$ cat config.mk
export PLATFORM = ihp-sg13g2
export DESIGN_NAME = midi_voice_alloc
export DESIGN_NICKNAME = d
export VERILOG_FILES = /design/src/rtl/midi_voice_alloc_pkg.sv /design/src/rtl/voice_pick.sv /design/src/rtl/midi_voice_alloc.sv
export SDC_FILE = /design/constraint.sdc
export NUM_CORES = 1
export LEC_CHECK = 0
export ABC_AREA = 1
export CAP_MARGIN = 20
export CORE_ASPECT_RATIO = 1.5
export CORE_MARGIN = 20
export CORE_UTILIZATION = 61
export CTS_CLUSTER_DIAMETER = 150
export DETAILED_ROUTE_END_ITERATION = 12
export DONT_BUFFER_PORTS = 1
export GPL_ROUTABILITY_DRIVEN = 0
export GPL_TIMING_DRIVEN = 0
export PLACE_DENSITY = 0.79
export REMOVE_ABC_BUFFERS = 1
export SYNTH_ARGS = -nofsm -noshare
export SYNTH_HDL_FRONTEND = slang
export SYNTH_SLANG_ARGS = --single-unit
$ cat constraint.sdc
create_clock -name clk96 -period 7.5 [get_ports clk96]
set_clock_uncertainty 0.15 [all_clocks]
set_input_delay 0.75 -clock clk96 [delete_from_list [all_inputs] [get_ports clk96]]
set_output_delay 0.75 -clock clk96 [all_outputs]
set_load 0.01 [all_outputs]
$ cat src/rtl/midi_voice_alloc_pkg.sv
// Shared types and constants for the MIDI voice allocator.
// Event bundle, FSM encoding and MIDI field widths.
package midi_voice_alloc_pkg;

  localparam int NOTE_W = 7;
  localparam int VEL_W  = 7;
  localparam int CHAN_W = 4;
  localparam int EVT_W  = 4;

  typedef enum logic [1:0] {
    S_IDLE   = 2'd0,
    S_SEARCH = 2'd1,
    S_COMMIT = 2'd2
  } state_e;

  typedef struct packed {
    logic              on;
    logic [NOTE_W-1:0] note;
    logic [VEL_W-1:0]  vel;
    logic [CHAN_W-1:0] chan;
  } midi_evt_t;

  function automatic logic [7:0] sat_inc8(
    input logic [7:0] v
  );
    return (&v) ? v : v + 8'd1;
  endfunction

endpackage

$ cat src/rtl/voice_pick.sv
// Victim selection for note-on: lowest free voice first,
// otherwise the oldest active voice (lowest index on ties).
module voice_pick
  import midi_voice_alloc_pkg::*;
#(
  parameter int NUM_VOICES = 8,
  parameter int AGE_W      = 8
) (
  input  logic [NUM_VOICES-1:0]       active,
  input  logic [NUM_VOICES*AGE_W-1:0] ages,
  output logic [EVT_W-1:0]            idx,
  output logic                        steal
);

  logic             found;
  logic [EVT_W-1:0] free_idx;
  logic [EVT_W-1:0] old_idx;
  logic [AGE_W-1:0] old_age;

  always_comb begin
    found    = 1'b0;
    free_idx = '0;
    for (int i = 0; i < NUM_VOICES; i++) begin
      if (!active[i] && !found) begin
        found    = 1'b1;
        free_idx = EVT_W'(i);
      end
    end
  end

  // Strict greater-than keeps the lowest index on equal ages.
  always_comb begin
    old_idx = '0;
    old_age = ages[AGE_W-1:0];
    for (int i = 1; i < NUM_VOICES; i++) begin
      if (ages[i*AGE_W +: AGE_W] > old_age) begin
        old_age = ages[i*AGE_W +: AGE_W];
        old_idx = EVT_W'(i);
      end
    end
  end

  assign idx   = found ? free_idx : old_idx;
  assign steal = !found;

endmodule

$ cat src/rtl/midi_voice_alloc.sv
// Polyphonic MIDI voice allocator: one event per
// IDLE/SEARCH/COMMIT pass, one pending slot, all_off flush.
module midi_voice_alloc
  import midi_voice_alloc_pkg::*;
#(
  parameter int          NUM_VOICES = 8,
  parameter logic [15:0] CHAN_MASK  = 16'hFFFF,
  parameter int          AGE_W      = 8
) (
  input  logic                         clk96,
  input  logic                         rst_n,
  input  logic                         note_pressed,
  input  logic                         note_released,
  input  logic [NOTE_W-1:0]            note,
  input  logic [VEL_W-1:0]             velocity,
  input  logic [CHAN_W-1:0]            channel,
  input  logic                         all_off,
  output logic [NUM_VOICES-1:0]        voice_active,
  output logic [NOTE_W*NUM_VOICES-1:0] voice_note,
  output logic [VEL_W*NUM_VOICES-1:0]  voice_vel,
  output logic                         gate_on,
  output logic                         gate_off,
  output logic [EVT_W-1:0]             evt_voice,
  output logic                         busy,
  output logic                         steal,
  output logic [7:0]                   drop_cnt
);

  state_e          state_q, state_d;
  midi_evt_t       work_q, work_d;
  midi_evt_t       pend_q, pend_d;
  logic            pend_v_q, pend_v_d;
  logic [NUM_VOICES-1:0] active_q, active_d;
  logic [AGE_W-1:0]  age_q  [NUM_VOICES];
  logic [AGE_W-1:0]  age_d  [NUM_VOICES];
  logic [NOTE_W-1:0] note_q [NUM_VOICES];
  logic [NOTE_W-1:0] note_d [NUM_VOICES];
  logic [VEL_W-1:0]  vel_q  [NUM_VOICES];
  logic [VEL_W-1:0]  vel_d  [NUM_VOICES];
  logic [CHAN_W-1:0] chan_q [NUM_VOICES];
  logic [CHAN_W-1:0] chan_d [NUM_VOICES];
  logic            gate_on_q, gate_on_d;
  logic            gate_off_q, gate_off_d;
  logic            steal_q, steal_d;
  logic            busy_q, busy_d;
  logic [EVT_W-1:0] evt_q, evt_d;
  logic [7:0]      drop_q, drop_d;

  logic            accept;
  midi_evt_t       in_evt;
  logic [NUM_VOICES*AGE_W-1:0] ages_flat;
  logic [EVT_W-1:0] pick_idx;
  logic            pick_steal;
  logic            hit;
  logic [EVT_W-1:0] hit_idx;
  logic [EVT_W-1:0] tgt;

  // Velocity-0 note-on is a release; release wins a double strobe.
  assign accept = (note_pressed | note_released) & CHAN_MASK[channel];
  assign in_evt = {note_pressed & ~note_released & (|velocity),
                   note, velocity, channel};

  for (genvar g = 0; g < NUM_VOICES; g++) begin : g_pack
    assign ages_flat[g*AGE_W +: AGE_W]   = age_q[g];
    assign voice_note[g*NOTE_W +: NOTE_W] = note_q[g];
    assign voice_vel[g*VEL_W +: VEL_W]    = vel_q[g];
  end

  voice_pick #(
    .NUM_VOICES(NUM_VOICES),
    .AGE_W     (AGE_W)
  ) u_voice_pick (
    .active(active_q),
    .ages  (ages_flat),
    .idx   (pick_idx),
    .steal (pick_steal)
  );

  always_comb begin
    hit     = 1'b0;
    hit_idx = '0;
    for (int i = 0; i < NUM_VOICES; i++) begin
      if (!hit && active_q[i] &&
          note_q[i] == work_q.note &&
          chan_q[i] == work_q.chan) begin
        hit     = 1'b1;
        hit_idx = EVT_W'(i);
      end
    end
  end

  assign tgt = hit ? hit_idx : pick_idx;

  always_comb begin
    state_d    = state_q;
    work_d     = work_q;
    pend_d     = pend_q;
    pend_v_d   = pend_v_q;
    active_d   = active_q;
    age_d      = age_q;
    note_d     = note_q;
    vel_d      = vel_q;
    chan_d     = chan_q;
    gate_on_d  = 1'b0;
    gate_off_d = 1'b0;
    steal_d    = 1'b0;
    evt_d      = evt_q;
    drop_d     = drop_q;
    if (all_off) begin
      state_d    = S_IDLE;
      work_d     = '0;
      pend_v_d   = 1'b0;
      active_d   = '0;
      gate_off_d = 1'b1;
      evt_d      = '0;
      for (int i = 0; i < NUM_VOICES; i++) begin
        age_d[i] = '0;
      end
    end else begin
      if (accept && state_q != S_IDLE) begin
        if (pend_v_q) begin
          drop_d = sat_inc8(drop_q);
        end else begin
          pend_d   = in_evt;
          pend_v_d = 1'b1;
        end
      end
      unique case (state_q)
        S_IDLE: begin
          if (pend_v_q) begin
            work_d   = pend_q;
            state_d  = S_SEARCH;
            pend_d   = in_evt;
            pend_v_d = accept;
          end else if (accept) begin
            work_d  = in_evt;
            state_d = S_SEARCH;
          end
        end
        S_SEARCH: begin
          state_d = S_COMMIT;
          if (work_q.on) begin
            for (int i = 0; i < NUM_VOICES; i++) begin
              if (tgt == EVT_W'(i)) begin
                active_d[i] = 1'b1;
                age_d[i]    = '0;
                note_d[i]   = work_q.note;
                vel_d[i]    = work_q.vel;
                chan_d[i]   = work_q.chan;
              end else if (active_q[i] && !(&age_q[i])) begin
                age_d[i] = age_q[i] + 1'b1;
              end
            end
            gate_on_d = 1'b1;
            steal_d   = !hit && pick_steal;
            evt_d     = tgt;
          end else if (hit) begin
            for (int i = 0; i < NUM_VOICES; i++) begin
              if (hit_idx == EVT_W'(i)) active_d[i] = 1'b0;
            end
            gate_off_d = 1'b1;
            evt_d      = hit_idx;
          end
        end
        S_COMMIT: state_d = S_IDLE;
        default:  state_d = S_IDLE;
      endcase
    end
    busy_d = (state_d != S_IDLE);
  end

  always_ff @(posedge clk96 or negedge rst_n) begin
    if (!rst_n) begin
      state_q    <= S_IDLE;
      work_q     <= '0;
      pend_q     <= '0;
      pend_v_q   <= 1'b0;
      active_q   <= '0;
      gate_on_q  <= 1'b0;
      gate_off_q <= 1'b0;
      steal_q    <= 1'b0;
      busy_q     <= 1'b0;
      evt_q      <= '0;
      drop_q     <= '0;
      for (int i = 0; i < NUM_VOICES; i++) begin
        age_q[i]  <= '0;
        note_q[i] <= '0;
        vel_q[i]  <= '0;
        chan_q[i] <= '0;
      end
    end else begin
      state_q    <= state_d;
      work_q     <= work_d;
      pend_q     <= pend_d;
      pend_v_q   <= pend_v_d;
      active_q   <= active_d;
      gate_on_q  <= gate_on_d;
      gate_off_q <= gate_off_d;
      steal_q    <= steal_d;
      busy_q     <= busy_d;
      evt_q      <= evt_d;
      drop_q     <= drop_d;
      age_q      <= age_d;
      note_q     <= note_d;
      vel_q      <= vel_d;
      chan_q     <= chan_d;
    end
  end

  assign voice_active = active_q;
  assign gate_on      = gate_on_q;
  assign gate_off     = gate_off_q;
  assign steal        = steal_q;
  assign busy         = busy_q;
  assign evt_voice    = evt_q;
  assign drop_cnt     = drop_q;

endmodule

Yosys cells after proc, flatten, opt, wreduce, memory -nomap -nowiden:

Memory sizes are Yosys's and may differ from the RTL's.
Index checks and enable logic that the tools add are counted.

* register bits after elaboration: 273
* memory bits (read-only): 16
* output and inout bits: 136
* word-level logic and storage cells: 368
* memories: 1

Memory list
* (no name shown): depth 16, width 1, read ports 1, clocked after Yosys merged registers in 0, wr ports 0, line midi_voice_alloc.sv:59 `assign accept = (note_pressed | note_released) & CHAN_MASK[channel];`

* add/subtract/negate cells: 9
* order comparisons: 8
* equality and inequality tests: 39
* multiplexer cells: 115
* bitwise operators: 7
* reduce and logical (&&, ||, !) cells: 133

Operator list (number)
* $mux 8: 26
* $mux 64: 3
* $mux 19: 8
* $add 8x1->8 const B: 9
* $reduce_and 8->1: 9
* $reduce_and 4->1: 17
* $eq 7x7->1: 8
* $gt 8x8->1: 7
* $reduce_bool 3->1: 18
* $mux 1: 50
* $mux 4: 11
* $logic_and 1x1->1: 40
* $eq 4x3->1 const B: 8
* $eq 4x4->1: 8
* $logic_not 1->1: 30
* $mux 3: 9
* $ne 3x2->1 const B: 8
* $reduce_and 3->1: 8
* $eq 4x2->1 const B: 4
* $mux 2: 7
* $reduce_bool 2->1: 5
* $eq 4x1->1 const B: 2
* $logic_not 4->1: 2
* $reduce_or 7->1: 1
* other kinds (8): 13

Longest topological paths before layout:

Gate-level depths: netlist of run 1.

* depth in word-level cells: 45
* gate-level depth with buffers: 92
* gate-level depth less buffers: 84

Cells and area by module:

A second synthesis of run 1 with hierarchy kept.

* cells, all modules: 2214
* area, all modules: 30013.7 µm²

By module, submodules not included
* midi_voice_alloc: times used 1, cells each 1754, area an instance 26219.8 µm², seq. area each 13373.9 µm²
* voice_pick: times used 1, cells each 460, area an instance 3793.9 µm², seq. area each 0.0 µm²

Worst setup path after synthesis of run 1:

OpenSTA, ideal clock, no wires.

* kind: register -> register
* start: reg age_q[59] (netlist name)
* end: reg age_q[20] (netlist name)
* setup time: 0.120 ns
* arrival time: 5.435 ns
* required time: 7.230 ns
* slack: 1.795 ns
* stages on the path, launching flop included: 87
* clock period less this slack: 5.705 ns
* path through: dfrbpq_1 > buf_8 > inv_4 > nor2_2 > nor2_2 > nand3_1 > nand2_2 > nand2_2 > nand2_2 > nand2_2 > nand2_2 > nand2_2 > buf_8 > o21ai_1 > nor2_1 > nor2_2 > nand2_2 > inv_2 > [... 51 more ...] > nand2_2 > nand2_1 > nand2_1 > nand2_1 > nand2_2 > nand2b_2 > nand2_1 > nand2_2 > nand2_1 > nand2_2 > nand3_1 > buf_2 > nand3_1 > buf_4 > nand2_1 > buf_4 > nand2_1 > nand2_1

* word-level cells in the longest chain between the ends: 21
* elaborated cells on any way between the ends: 29
* classes of those cells: 7 x order compare; 1 x eq/ne; 19 x mux; 2 x reduce/logical

Ends and longest elaborated chain
* start: declaration: line midi_voice_alloc.sv:34 `logic [AGE_W-1:0] age_q [NUM_VOICES];`
* start signal: assignment: line midi_voice_alloc.sv:203 `age_q <= age_d;`
* $gt 8x8->1: line voice_pick.sv:36 `if (ages[i*AGE_W +: AGE_W] > old_age) begin`
* $mux 8: line voice_pick.sv:36
* $gt 8x8->1: line voice_pick.sv:36
* $mux 8: line voice_pick.sv:36
* $gt 8x8->1: line voice_pick.sv:36
* $mux 8: line voice_pick.sv:36
* $gt 8x8->1: line voice_pick.sv:36
* $mux 8: line voice_pick.sv:36
* [... 5 more ...]
* $mux 3 *: line voice_pick.sv:36
* $mux 3 *: line voice_pick.sv:43 `assign idx = found ? free_idx : old_idx;`
* $mux 4 *: line midi_voice_alloc.sv:92 `assign tgt = hit ? hit_idx : pick_idx;`
* $eq 4x3->1 *: line midi_voice_alloc.sv:144 `if (tgt == EVT_W'(i)) begin`
* $mux 8: line midi_voice_alloc.sv:144
* $mux 64: line midi_voice_alloc.sv:142 `if (work_q.on) begin`
* $mux 64: line midi_voice_alloc.sv:128 `unique case (state_q)`
* $mux 64: line midi_voice_alloc.sv:109 `if (all_off) begin`

Every way passes the cells marked *; elsewhere a longest branch is shown, timed or not. The select of a mux whose other input is x is not followed.
A chain may end at the register's enable or synchronous reset.

Worst setup path in the final report of run 1:

* start: reg age_q[57] (netlist name)
* end: reg note_q, in the netlist voice_note[10]

* word-level cells in the longest chain between the ends: 18
* elaborated cells on any way between the ends: 24
* classes of those cells: 7 x order compare; 1 x eq/ne; 15 x mux; 1 x reduce/logical

Ends and longest elaborated chain
* $gt 8x8->1: line voice_pick.sv:36
* $mux 8: line voice_pick.sv:36
* $gt 8x8->1: line voice_pick.sv:36
* $mux 8: line voice_pick.sv:36
* $gt 8x8->1: line voice_pick.sv:36
* $mux 8: line voice_pick.sv:36
* $gt 8x8->1: line voice_pick.sv:36
* $mux 8: line voice_pick.sv:36
* [... 2 more ...]
* $gt 8x8->1: line voice_pick.sv:36
* $mux 8: line voice_pick.sv:36
* $gt 8x8->1: line voice_pick.sv:36
* $mux 3 *: line voice_pick.sv:36
* $mux 3 *: line voice_pick.sv:43
* $mux 4 *: line midi_voice_alloc.sv:92
* $eq 4x1->1 *: line midi_voice_alloc.sv:144
* $reduce_and 4->1 (no line) *
* end signal: assignment: line midi_voice_alloc.sv:204 `note_q <= note_d;`
* end: declaration: line midi_voice_alloc.sv:36 `logic [NOTE_W-1:0] note_q [NUM_VOICES];`

Every way passes the cells marked *; elsewhere a longest branch is shown, timed or not.

==> metrics, run 1 <==
I/O pin count 159; Max stage delay on crit path 0.21 ns; final wirelength 69800 microns; CTS tree done; worst reg2reg path depth 77; status complete, no violations; clk buf depth 3; DP HPWL 52800 microns; vias per cell 6.82; Inserted Clock Buffers 43; Avg Cell Area, Syn 13.7 sq um; Synth Instances 2253; core outline area 49800 sq um; post-synthesis sequential area ratio 0.433; first-pass GRT wire length 106000 microns; nets 2322; Metal2 Wirelength 35100 microns; Total GRT Usage 0.129; fill cell count 2464; Fin. Hold Viols 0; die area 70400 sq um; Pre-Repair DR Iteration Count 5; Metal3 wire len 27300 microns; CP most frequent cell nand2_2; pins over their fanout limit 0; Worst setup SP type register; vias in the first global route 14500; min-delay worst type register to register; ANT nets after route 0; CTS clk-pin slew, worst paths 0.03 ns; Hold Crit Depth 2; Root Buffer buf_8; flops & latches, synth 272; final setup vio count 0; Routed WL per cell 30.3 microns; Worst Path Required 7.53 ns; Netlist cell types 34; Slew @ Worst Pin 0.693 ns; htree depth 3; chip width 223 microns; Area growth syn-to-layout 4.52%; Metal4 Routed Length 7340 microns; vias post-DR 15700; period utilisation layout 0.927; family with the most delay on the worst path simple AND/OR/NAND/NOR gates; relative slew slack 0.724; clk sinks 272; share of cells above drive strength 1 0.0860; synth warn 1; max-cap violation count 0; total gr overflow 0; initial antenna violation count 0; Chip Height 315 microns; Worst EP arrival 6.98 ns; worst skew pair latency 0.32 ns; Pins Over Slew Limit 0; Detailed Route Iter0 Violations 1151; Final min period 6.95 ns; pin count of the biggest net entering global routing 273; Critical Path Slowest Stage Cell dfrbpq_2; Starting Density 0.618; commonest non-fill, non-tap cell in the layout nand2_1; Crit. End Element register; crit-path max FO 8; row count 72; hold-fix buffers at CTS 0; fmax 0.144 GHz; final worst slack 0.546 ns; DRC viols 0; Place WS -1.26 ns; Antenna diodes 0; most frequent cells in the layout 536 x nand2_1, 266 x dfrbpq_1, 238 x o21ai_1; PortBufs 0; cell area after synthesis 30800 sq um; reg-to-reg slack, setup 0.55 ns; instance count on the critical path 77; WS Path Type register to register; tap cells 0; CP Buf/Inv Count 11
-- repair_timing --
item                                    4_1_cts  5_1_grt
endpoints found under the setup margin      219      216
setup buffers                                12       40
pin swaps                                     9       24
hold endpoints to repair                      0        0
gates resized for setup                      24       35
-- layer usage --
metal,track usage,part of all wire,vias up
Metal4,0.0247,0.11,14
Metal5,0,0.00043,-
Metal1,-,-,7535
Metal2,0.344,0.50,7316
Metal3,0.173,0.39,832
-- path summary, 6_finish.rpt --
kind,startpoint,endpoint
worst max-delay path,age_q[57],voice_note[10]
worst min register to register,chan_q[26],chan_q[26]
worst min-delay path,chan_q[26],chan_q[26]
max in group asynchronous,rst_n,drop_cnt[5]
min in group asynchronous,rst_n,voice_vel[44]
worst max register to register,age_q[57],voice_note[10]
-- per-stage QoR --
step | hold WS (ns) | instance area (sq um) | setup TNS, ns | util | cells
6_report | 0.144 | 32100 | 0 | 0.646 | 2303
2_1_floorplan | 0.118 | 28500 | 0 | - | 2062
5_1_grt | 0.155 | 32100 | -1.40 | 0.646 | 2303
3_3_place_gp | 0.130 | 28500 | -10.93 | 0.572 | 2062
4_1_cts | 0.139 | 31700 | 0 | 0.637 | 2264
3_5_place_dp | 0.133 | 29500 | -169.55 | 0.593 | 2205
-- registers in the layout, summed over array words and instances, names as in the netlist, 2 cells and up --
| name | cells |
|---|---|
| age_q | 64 |
| chan_q | 32 |
| drop_cnt | 8 |
| evt_voice | 3 |
| pend_q | 19 |
| state_q | 2 |
| voice_active | 8 |
| voice_note | 56 |
| voice_vel | 56 |
| work_q | 19 |
-- final cells by class --
type / instances / area, sq um / area share
multi-input cells: 1590 / 14100 / 0.438
repair buffers: 192 / 1580 / 0.0492
flip-flops and latches: 272 / 13300 / 0.415
tie cells: 1 / 7.26 / 0.000226
clock buffers: 49 / 2030 / 0.0630
inverters: 199 / 1120 / 0.0347
-- synth_stat cells --
library cell	number	area [sq um]
nor3_1	20	181
nand3_1	166	1510
nand2_1	543	3940
or2_1	1	9.07
nand2_2	65	708
xor2_1	21	305
a21oi_2	6	87.1
o21ai_1	238	2160
a221oi_1	26	377
and2_1	6	54.4
a21o_1	3	38.1
xnor2_1	62	900
inv_2	9	65.3
buf_1	89	646
nand4_1	29	316
nor2b_1	38	345
nand2b_1	34	308
nor2_1	213	1550
buf_2	29	263
and3_1	4	50.8
buf_16	1	45.4
nor4_1	28	305
nand3b_1	8	102
inv_1	187	1020
inv_4	3	32.7
nor2_2	13	142
buf_8	29	684
a22oi_1	15	163
tielo	1	7.26
nand2b_2	5	72.6
dfrbpq_1	272	13300
a21oi_1	45	408
nor4_2	1	21.8
buf_4	43	624
-- tightest hold or removal path: stages (launching register included) --
cell	delay [ns]
dfrbpq_1	0.18
nand2_1	0.04
o21ai_1	0.04
-- kinds of logic (layout without fill, tap and decap cells) --
kind of cell / Yosys count / in the layout / share of synthesized area
simple gates: 1174 / 1174 / 0.312
xor+xnor: 83 / 83 / 0.0392
flops: 272 / 272 / 0.433
compound gates: 333 / 333 / 0.105
buf+inv: 390 / 440 / 0.110
other cells: 1 / 1 / 0.000236
Power of run 1 is not shown: default switching activity piles up to over one toggle a cycle in this logic, so the estimate is an artifact.
==> inputs of run 2 (changes only) <==
--- a/config.mk
+++ b/config.mk
@@ -17,6 +17,7 @@
 export GPL_TIMING_DRIVEN = 0
 export PLACE_DENSITY = 0.79
 export REMOVE_ABC_BUFFERS = 1
+export SLEW_MARGIN = 10
 export SYNTH_ARGS = -nofsm -noshare
 export SYNTH_HDL_FRONTEND = slang
 export SYNTH_SLANG_ARGS = --single-unit
==> constraint.sdc (replaced) <==
create_clock -name clk96 -period 7.57 [get_ports clk96]
set_clock_uncertainty 0.15 [all_clocks]
set_input_delay 0.757 -clock clk96 [delete_from_list [all_inputs] [get_ports clk96]]
set_output_delay 0.757 -clock clk96 [all_outputs]
set_load 0.01 [all_outputs]
==> run 2 against run 1 <==
  * Non-clock buffer count decreased by 13
  * Register-to-register slack about the same
  * Worst hold slack lost 0.0024 ns
  * Critical endpoint is now voice_note[3]
  * Core utilization decreased by 0.33 points
  * Count of clock-buffer cells in the layout did not move
  * Via count fell by 0.29%
  * Flip-flop and latch count stayed put
  * Cell count decreased by 0.56%
==> metrics, run 2 (synthesis gave the netlist of run 1 again) <==
WS Path Type register to register (unchanged); pins over their fanout limit 0 (unchanged); chip width 223 microns (unchanged); DRC viols 0 (unchanged); reg2reg end voice_note[3] (was voice_note[10]); initial antenna violation count 0 (unchanged); final setup vio count 0 (unchanged); crit-path max FO 8 (unchanged); final worst slack 0.532 ns (was 0.546 ns); Largest Register age_q (unchanged); vias in the first global route 14500 (about the same); reg-to-reg slack, setup 0.53 ns (was 0.55 ns); DP HPWL 52800 microns (unchanged); final instance area 32000 sq um (was 32100 sq um); Fin. Hold Viols 0 (unchanged); max-cap violation count 0 (unchanged); clk buf depth 3 (unchanged); share of cells above drive strength 1 0.0808 (was 0.0860); Antenna diodes 0 (unchanged); Routed WL per cell 30.4 microns (was 30.3 microns); relative slew slack 0.797 (was 0.724); Starting Density 0.618 (unchanged); total gr overflow 0 (unchanged); Slew @ Worst Pin 0.508 ns (was 0.693 ns); vias per cell 6.83 (was 6.82); post-layout util 0.643 (was 0.646); Detailed Route Iter0 Violations 1165 (was 1151); I/O pin count 159 (unchanged); Pre-Repair DR Iteration Count 5 (unchanged); core outline area 49800 sq um (unchanged); first-pass GRT wire length 106000 microns (unchanged); Root Buffer buf_8 (unchanged); CTS tree done (unchanged); Pins Over Slew Limit 0 (unchanged); hold-fix buffers at CTS 0 (unchanged); row count 72 (unchanged); pin count of the biggest net entering global routing 273 (unchanged); CP most frequent cell nand2_2 (unchanged); status complete, no violations (unchanged); Worst setup SP type register (unchanged); Area growth syn-to-layout 3.99% (was 4.52%); worst skew pair latency 0.32 ns (about the same); tap cells 0 (unchanged); Max stage delay on crit path 0.22 ns (was 0.21 ns); htree depth 3 (unchanged); CTS clk-pin slew, worst paths 0.03 ns (about the same); clk sinks 272 (unchanged); PortBufs 0 (unchanged); worst setup path endpoint voice_note[3] (was voice_note[10]); CP startpoint age_q[49] (was age_q[57]); Total GRT Usage 0.129 (unchanged); commonest non-fill, non-tap cell in the layout nand2_1 (unchanged); fmax 0.142 GHz (was 0.144 GHz); final wirelength 69600 microns (was 69800 microns); Place WS -1.19 ns (was -1.26 ns); Critical Path Slowest Stage Cell dfrbpq_2 (unchanged); Crit. End Element register (unchanged); die area 70400 sq um (unchanged); Worst Path Required 7.59 ns (was 7.53 ns); ANT nets after route 0 (unchanged); vias post-DR 15700 (about the same); Critical R2R Launch age_q[49] (was age_q[57]); Chip Height 315 microns (unchanged); dpl cell area 29500 sq um (unchanged); Final min period 7.04 ns (was 6.95 ns); period utilisation layout 0.930 (was 0.927); nets 2309 (was 2322); Worst EP arrival 7.06 ns (was 6.98 ns); Inserted Clock Buffers 43 (unchanged); min-delay worst type register to register (unchanged); max FFs per register 64 (unchanged); worst reg2reg path depth 76 (was 77); most frequent cells in the layout 538 x nand2_1, 266 x dfrbpq_1, 238 x o21ai_1 (was 536 x nand2_1, 266 x dfrbpq_1, 238 x o21ai_1)
run 2: worst max-delay path, delay by kind of cell (launching register included):
kind / cells / cell delay, ns
AND/OR/NAND/NOR: 53 / 3.82
flip-flops: 1 / 0.22
buffers and inverters: 14 / 1.49
AO/OA/AOI/OAI: 9 / 1.19
run 2: repair_timing:
action,CTS,global route
setup endpoints to repair,219,216
setup buffers,12,27
pin swaps,9,21
gates resized for setup,24,22
run 2: how the worst min path moves through the flow:
stage | startpoint | end | depth (start not counted)
after detailed placement | chan_q[26] | chan_q[26] | 2
final | chan_q[26] | chan_q[26] | 2
after CTS | chan_q[26] | chan_q[26] | 2
after global placement | chan_q[29] | chan_q[29] | 2
after global routing | chan_q[30] | chan_q[30] | 2
after floorplan | chan_q[24] | chan_q[24] | 2
run 2: routing by layer:
metal | global-route usage | wire length (microns) | vias up
Metal5 | 0 | 71 | -
Metal4 | 0.0247 | 7350 | 18
Metal3 | 0.173 | 27200 | 812
Metal2 | 0.344 | 35000 | 7311
Metal1 | - | - | 7510
run 2: area by class of cell:
type	count	area, sq um
inverter	199	1120
timing repair buffer	179	1430
multi-input combinational	1590	14100
fill	2466	17800
sequential	272	13300
tie	1	7.26
clock buffer	49	2030
run 2: stage by stage:
stage	TNS (ns)	cells	hold slack (ns)
floorplan	0	2062	0.118
global placement	-6.95	2062	0.130
detailed placement	-154.27	2205	0.133
CTS	0	2265	0.139
global route	-2.28	2290	0.156
finish	0	2290	0.142
Power of run 2 is left out for the same reason.
==> inputs of run 3 (changes only) <==
--- a/config.mk
+++ b/config.mk
@@ -5,7 +5,6 @@
 export SDC_FILE = /design/constraint.sdc
 export NUM_CORES = 1
 export LEC_CHECK = 0
-export ABC_AREA = 1
 export CAP_MARGIN = 20
 export CORE_ASPECT_RATIO = 1.5
 export CORE_MARGIN = 20
@@ -17,6 +16,7 @@
 export GPL_TIMING_DRIVEN = 0
 export PLACE_DENSITY = 0.79
 export REMOVE_ABC_BUFFERS = 1
+export SETUP_SLACK_MARGIN = 0.3
 export SLEW_MARGIN = 10
 export SYNTH_ARGS = -nofsm -noshare
 export SYNTH_HDL_FRONTEND = slang
==> run 3 against run 2 <==
  * Register-to-register slack better by 0.08 ns
  * Worst hold slack better by 0.028 ns
  * Flip-flop and latch count unchanged
  * Count of clock-buffer cells in the layout unchanged
  * Cell count down 11%
  * Wire length up 17%
  * Global-route usage up 1.4 points
  * Area after synthesis up 5.9%
  * Core utilization up 0.29 points
  * First-iteration DRC count up 38%
  * Critical path depth down 31
==> metrics, run 3 <==
final wirelength 81300 microns (was 69600 microns); Worst Path Required 7.56 ns (was 7.59 ns); chip width 229 microns (was 223 microns); Routed WL per cell 39.9 microns (was 30.4 microns); post-synthesis sequential area ratio 0.409 (was 0.433); Netlist cell types 43 (was 34); first-pass GRT wire length 120000 microns (was 106000 microns); Worst EP arrival 6.95 ns (was 7.06 ns); ANT nets after route 0 (unchanged); DP Cell Count 1963 (was 2205); I/O pin count 159 (unchanged); Main synth FF type dfrbpq_1 (unchanged); hold path endpoint pend_q[0] (was chan_q[26]); maximum VDD drop 6.91 mV; Area growth syn-to-layout 4.31% (was 3.99%); Worst setup SP type register (unchanged); Synth Instances 2029 (was 2253); family with the most delay on the worst path buffers and inverters (was simple AND/OR/NAND/NOR gates); Hold Crit Depth 1 (was 2); Avg Cell Area, Syn 16.1 sq um (was 13.7 sq um); CTS clk-pin slew, worst paths 0.03 ns (about the same); Max stage delay on crit path 0.28 ns (was 0.22 ns); CP Buf/Inv Count 17 (was 14); Place WS -1.09 ns (was -1.19 ns); post-layout util 0.646 (was 0.643); max-cap violation count 0 (unchanged); Crit. End Element register (unchanged); worst reg2reg path depth 45 (was 76); initial antenna violation count 1 (was 0); FF/Latch Area 13300 sq um (about the same); most frequent cells in the layout 271 x dfrbpq_1, 195 x mux2_1, 171 x nand2_1 (was 538 x nand2_1, 266 x dfrbpq_1, 238 x o21ai_1); status complete, no violations (unchanged); RSZ-0062 raised after global routing no; Starting Density 0.619 (was 0.618); commonest non-fill, non-tap cell in the layout dfrbpq_1 (was nand2_1); Fin. Hold Viols 0 (unchanged); Inserted Clock Buffers 43 (unchanged); top cells by count, synth 272 x dfrbpq_1, 197 x mux2_1, 171 x nand2_1 (was 543 x nand2_1, 272 x dfrbpq_1, 238 x o21ai_1); Total GRT Usage 0.143 (was 0.129); leading area contributor after synthesis dfrbpq_1 (unchanged); vias per cell 8.08 (was 6.83); PortBufs 0 (unchanged); worst skew pair latency 0.27 ns (was 0.32 ns); clk buf depth 3 (unchanged); tap cells 0 (unchanged); Critical Path Slowest Stage Cell or4_1 (was dfrbpq_2); period utilisation layout 0.920 (was 0.930); CP most frequent cell buf_2 (was nand2_2); area of the multi-input gates 16400 sq um (was 14100 sq um); fmax 0.144 GHz (was 0.142 GHz); vias post-DR 16500 (was 15700); reg-to-reg slack, setup 0.61 ns (was 0.53 ns); clk sinks 272 (unchanged); flops & latches, synth 272 (unchanged); min-delay worst type register to register (unchanged); core outline area 52600 sq um (was 49800 sq um); pins over their fanout limit 0 (unchanged); DP HPWL 58900 microns (was 52800 microns); vias in the first global route 15100 (was 14500); Antenna diodes 0 (unchanged); CTS tree done (unchanged); reg2reg end chan_q[28] (was voice_note[3]); DRC viols 0 (unchanged); Final min period 6.96 ns (was 7.04 ns); nets 2057 (was 2309); post-synth top area share 0.409 (was 0.433); most common cell in the netlist dfrbpq_1 (was nand2_1); fin cells 2038 (was 2290); total power draw 6.32 mW; Power Density 186 nW/um^2; fill cell count 2415 (was 2466); row count 74 (was 72); Lkg Pwr 1400 nW; top cells by area, synth dfrbpq_1 41%, mux2_1 11%, xnor2_1 5.1%, nand2_1 3.8%, buf_1 3.7% (was dfrbpq_1 43%, nand2_1 13%, o21ai_1 7.0%, nor2_1 5.0%, nand3_1 4.9%); cell area after synthesis 32600 sq um (was 30800 sq um); pin count of the biggest net entering global routing 273 (unchanged); share of cells above drive strength 1 0.0658 (was 0.0808); final worst slack 0.609 ns (was 0.532 ns); Largest Register age_q (unchanged); WS Path Type register to register (unchanged); Root Buffer buf_16 (was buf_8); total gr overflow 0 (unchanged); Pins Over Slew Limit 0 (unchanged); Chip Height 323 microns (was 315 microns); crit-path max FO 8 (unchanged); synth warn 1 (unchanged); Hold Path Origin pend_q[0] (was chan_q[26]); Pre-Repair DR Iteration Count 5 (unchanged); max FFs per register 64 (unchanged); die area 73900 sq um (was 70400 sq um); final setup vio count 0 (unchanged); htree depth 3 (unchanged); relative slew slack 0.753 (was 0.797); Detailed Route Iter0 Violations 1602 (was 1165); Slew @ Worst Pin 0.620 ns (was 0.508 ns); Critical R2R Launch age_q[55] (was age_q[49])
[run 3: cells by family (layout without fill, tap and decap cells)]
family | Yosys count | in the layout | synth area share
flip-flops | 272 | 272 | 0.409
XOR/XNOR | 126 | 126 | 0.0562
buffers and inverters | 310 | 319 | 0.0895
AO/OA/AOI/OAI | 373 | 373 | 0.122
other | 1 | 1 | 0.000223
AND/OR/NAND/NOR | 744 | 744 | 0.208
multiplexers | 203 | 203 | 0.115
[run 3: timing repair]
action,CTS,global route
hold buffers,0,0
resized for setup,27,44
endpoints found under the setup margin,217,199
pin swaps,11,8
gates cloned,0,0
setup buffers,15,9
[run 3: area by class of cell]
cell class	count	area share
flip-flops and latches	272	0.392
multi-input cells	1446	0.482
tie cells	1	0.000214
clock buffers	49	0.0654
inverters	63	0.0105
repair buffers	207	0.0500
[run 3: worst max-delay path by stage]
stage	cells past startpoint	slack [ns]	endpoint	startpoint
floorplan	29	-0.82	chan_q[10]	age_q[58]
global placement	29	-4.02	chan_q[30]	age_q[58]
detailed placement	42	-1.09	voice_vel[24]	age_q[55]
CTS	45	0.30	chan_q[2]	age_q[52]
global route	44	0.28	chan_q[2]	age_q[55]
finish	45	0.61	chan_q[28]	age_q[55]
[run 3: worst reg2reg max path, delay by kind of cell (launching register included)]
kind	cells	stage delay (ns)
muxes	3	0.57
and+or+nand+nor	12	1.75
AOI/OAI and AO/OA	13	1.86
buffers and inverters	17	2.29
DFF	1	0.21
[run 3: per-stage QoR]
step           hold WS, ns  setup TNS, ns  instance area [sq um]
2_1_floorplan        0.137         -66.33                  30000
3_3_place_gp         0.159        -601.48                  30000
3_5_place_dp         0.160        -105.90                  31300
4_1_cts              0.169              0                  33700
5_1_grt              0.174              0                  34000
6_report             0.170              0                  34000
[run 3: routing by layer]
metal	track usage	up-vias	routed length, microns
Metal1	-	7311	-
Metal2	0.381	7886	39700
Metal3	0.178	1254	29500
Metal4	0.0403	20	12100
Metal5	0	-	121
[run 3: power by group]
group          switching, mW  internal (mW)
Sequential            0.0970           2.12
Clock                  0.463          0.941
Combinational           1.49           1.21
No activity file was read; power rests on OpenSTA's default activity.
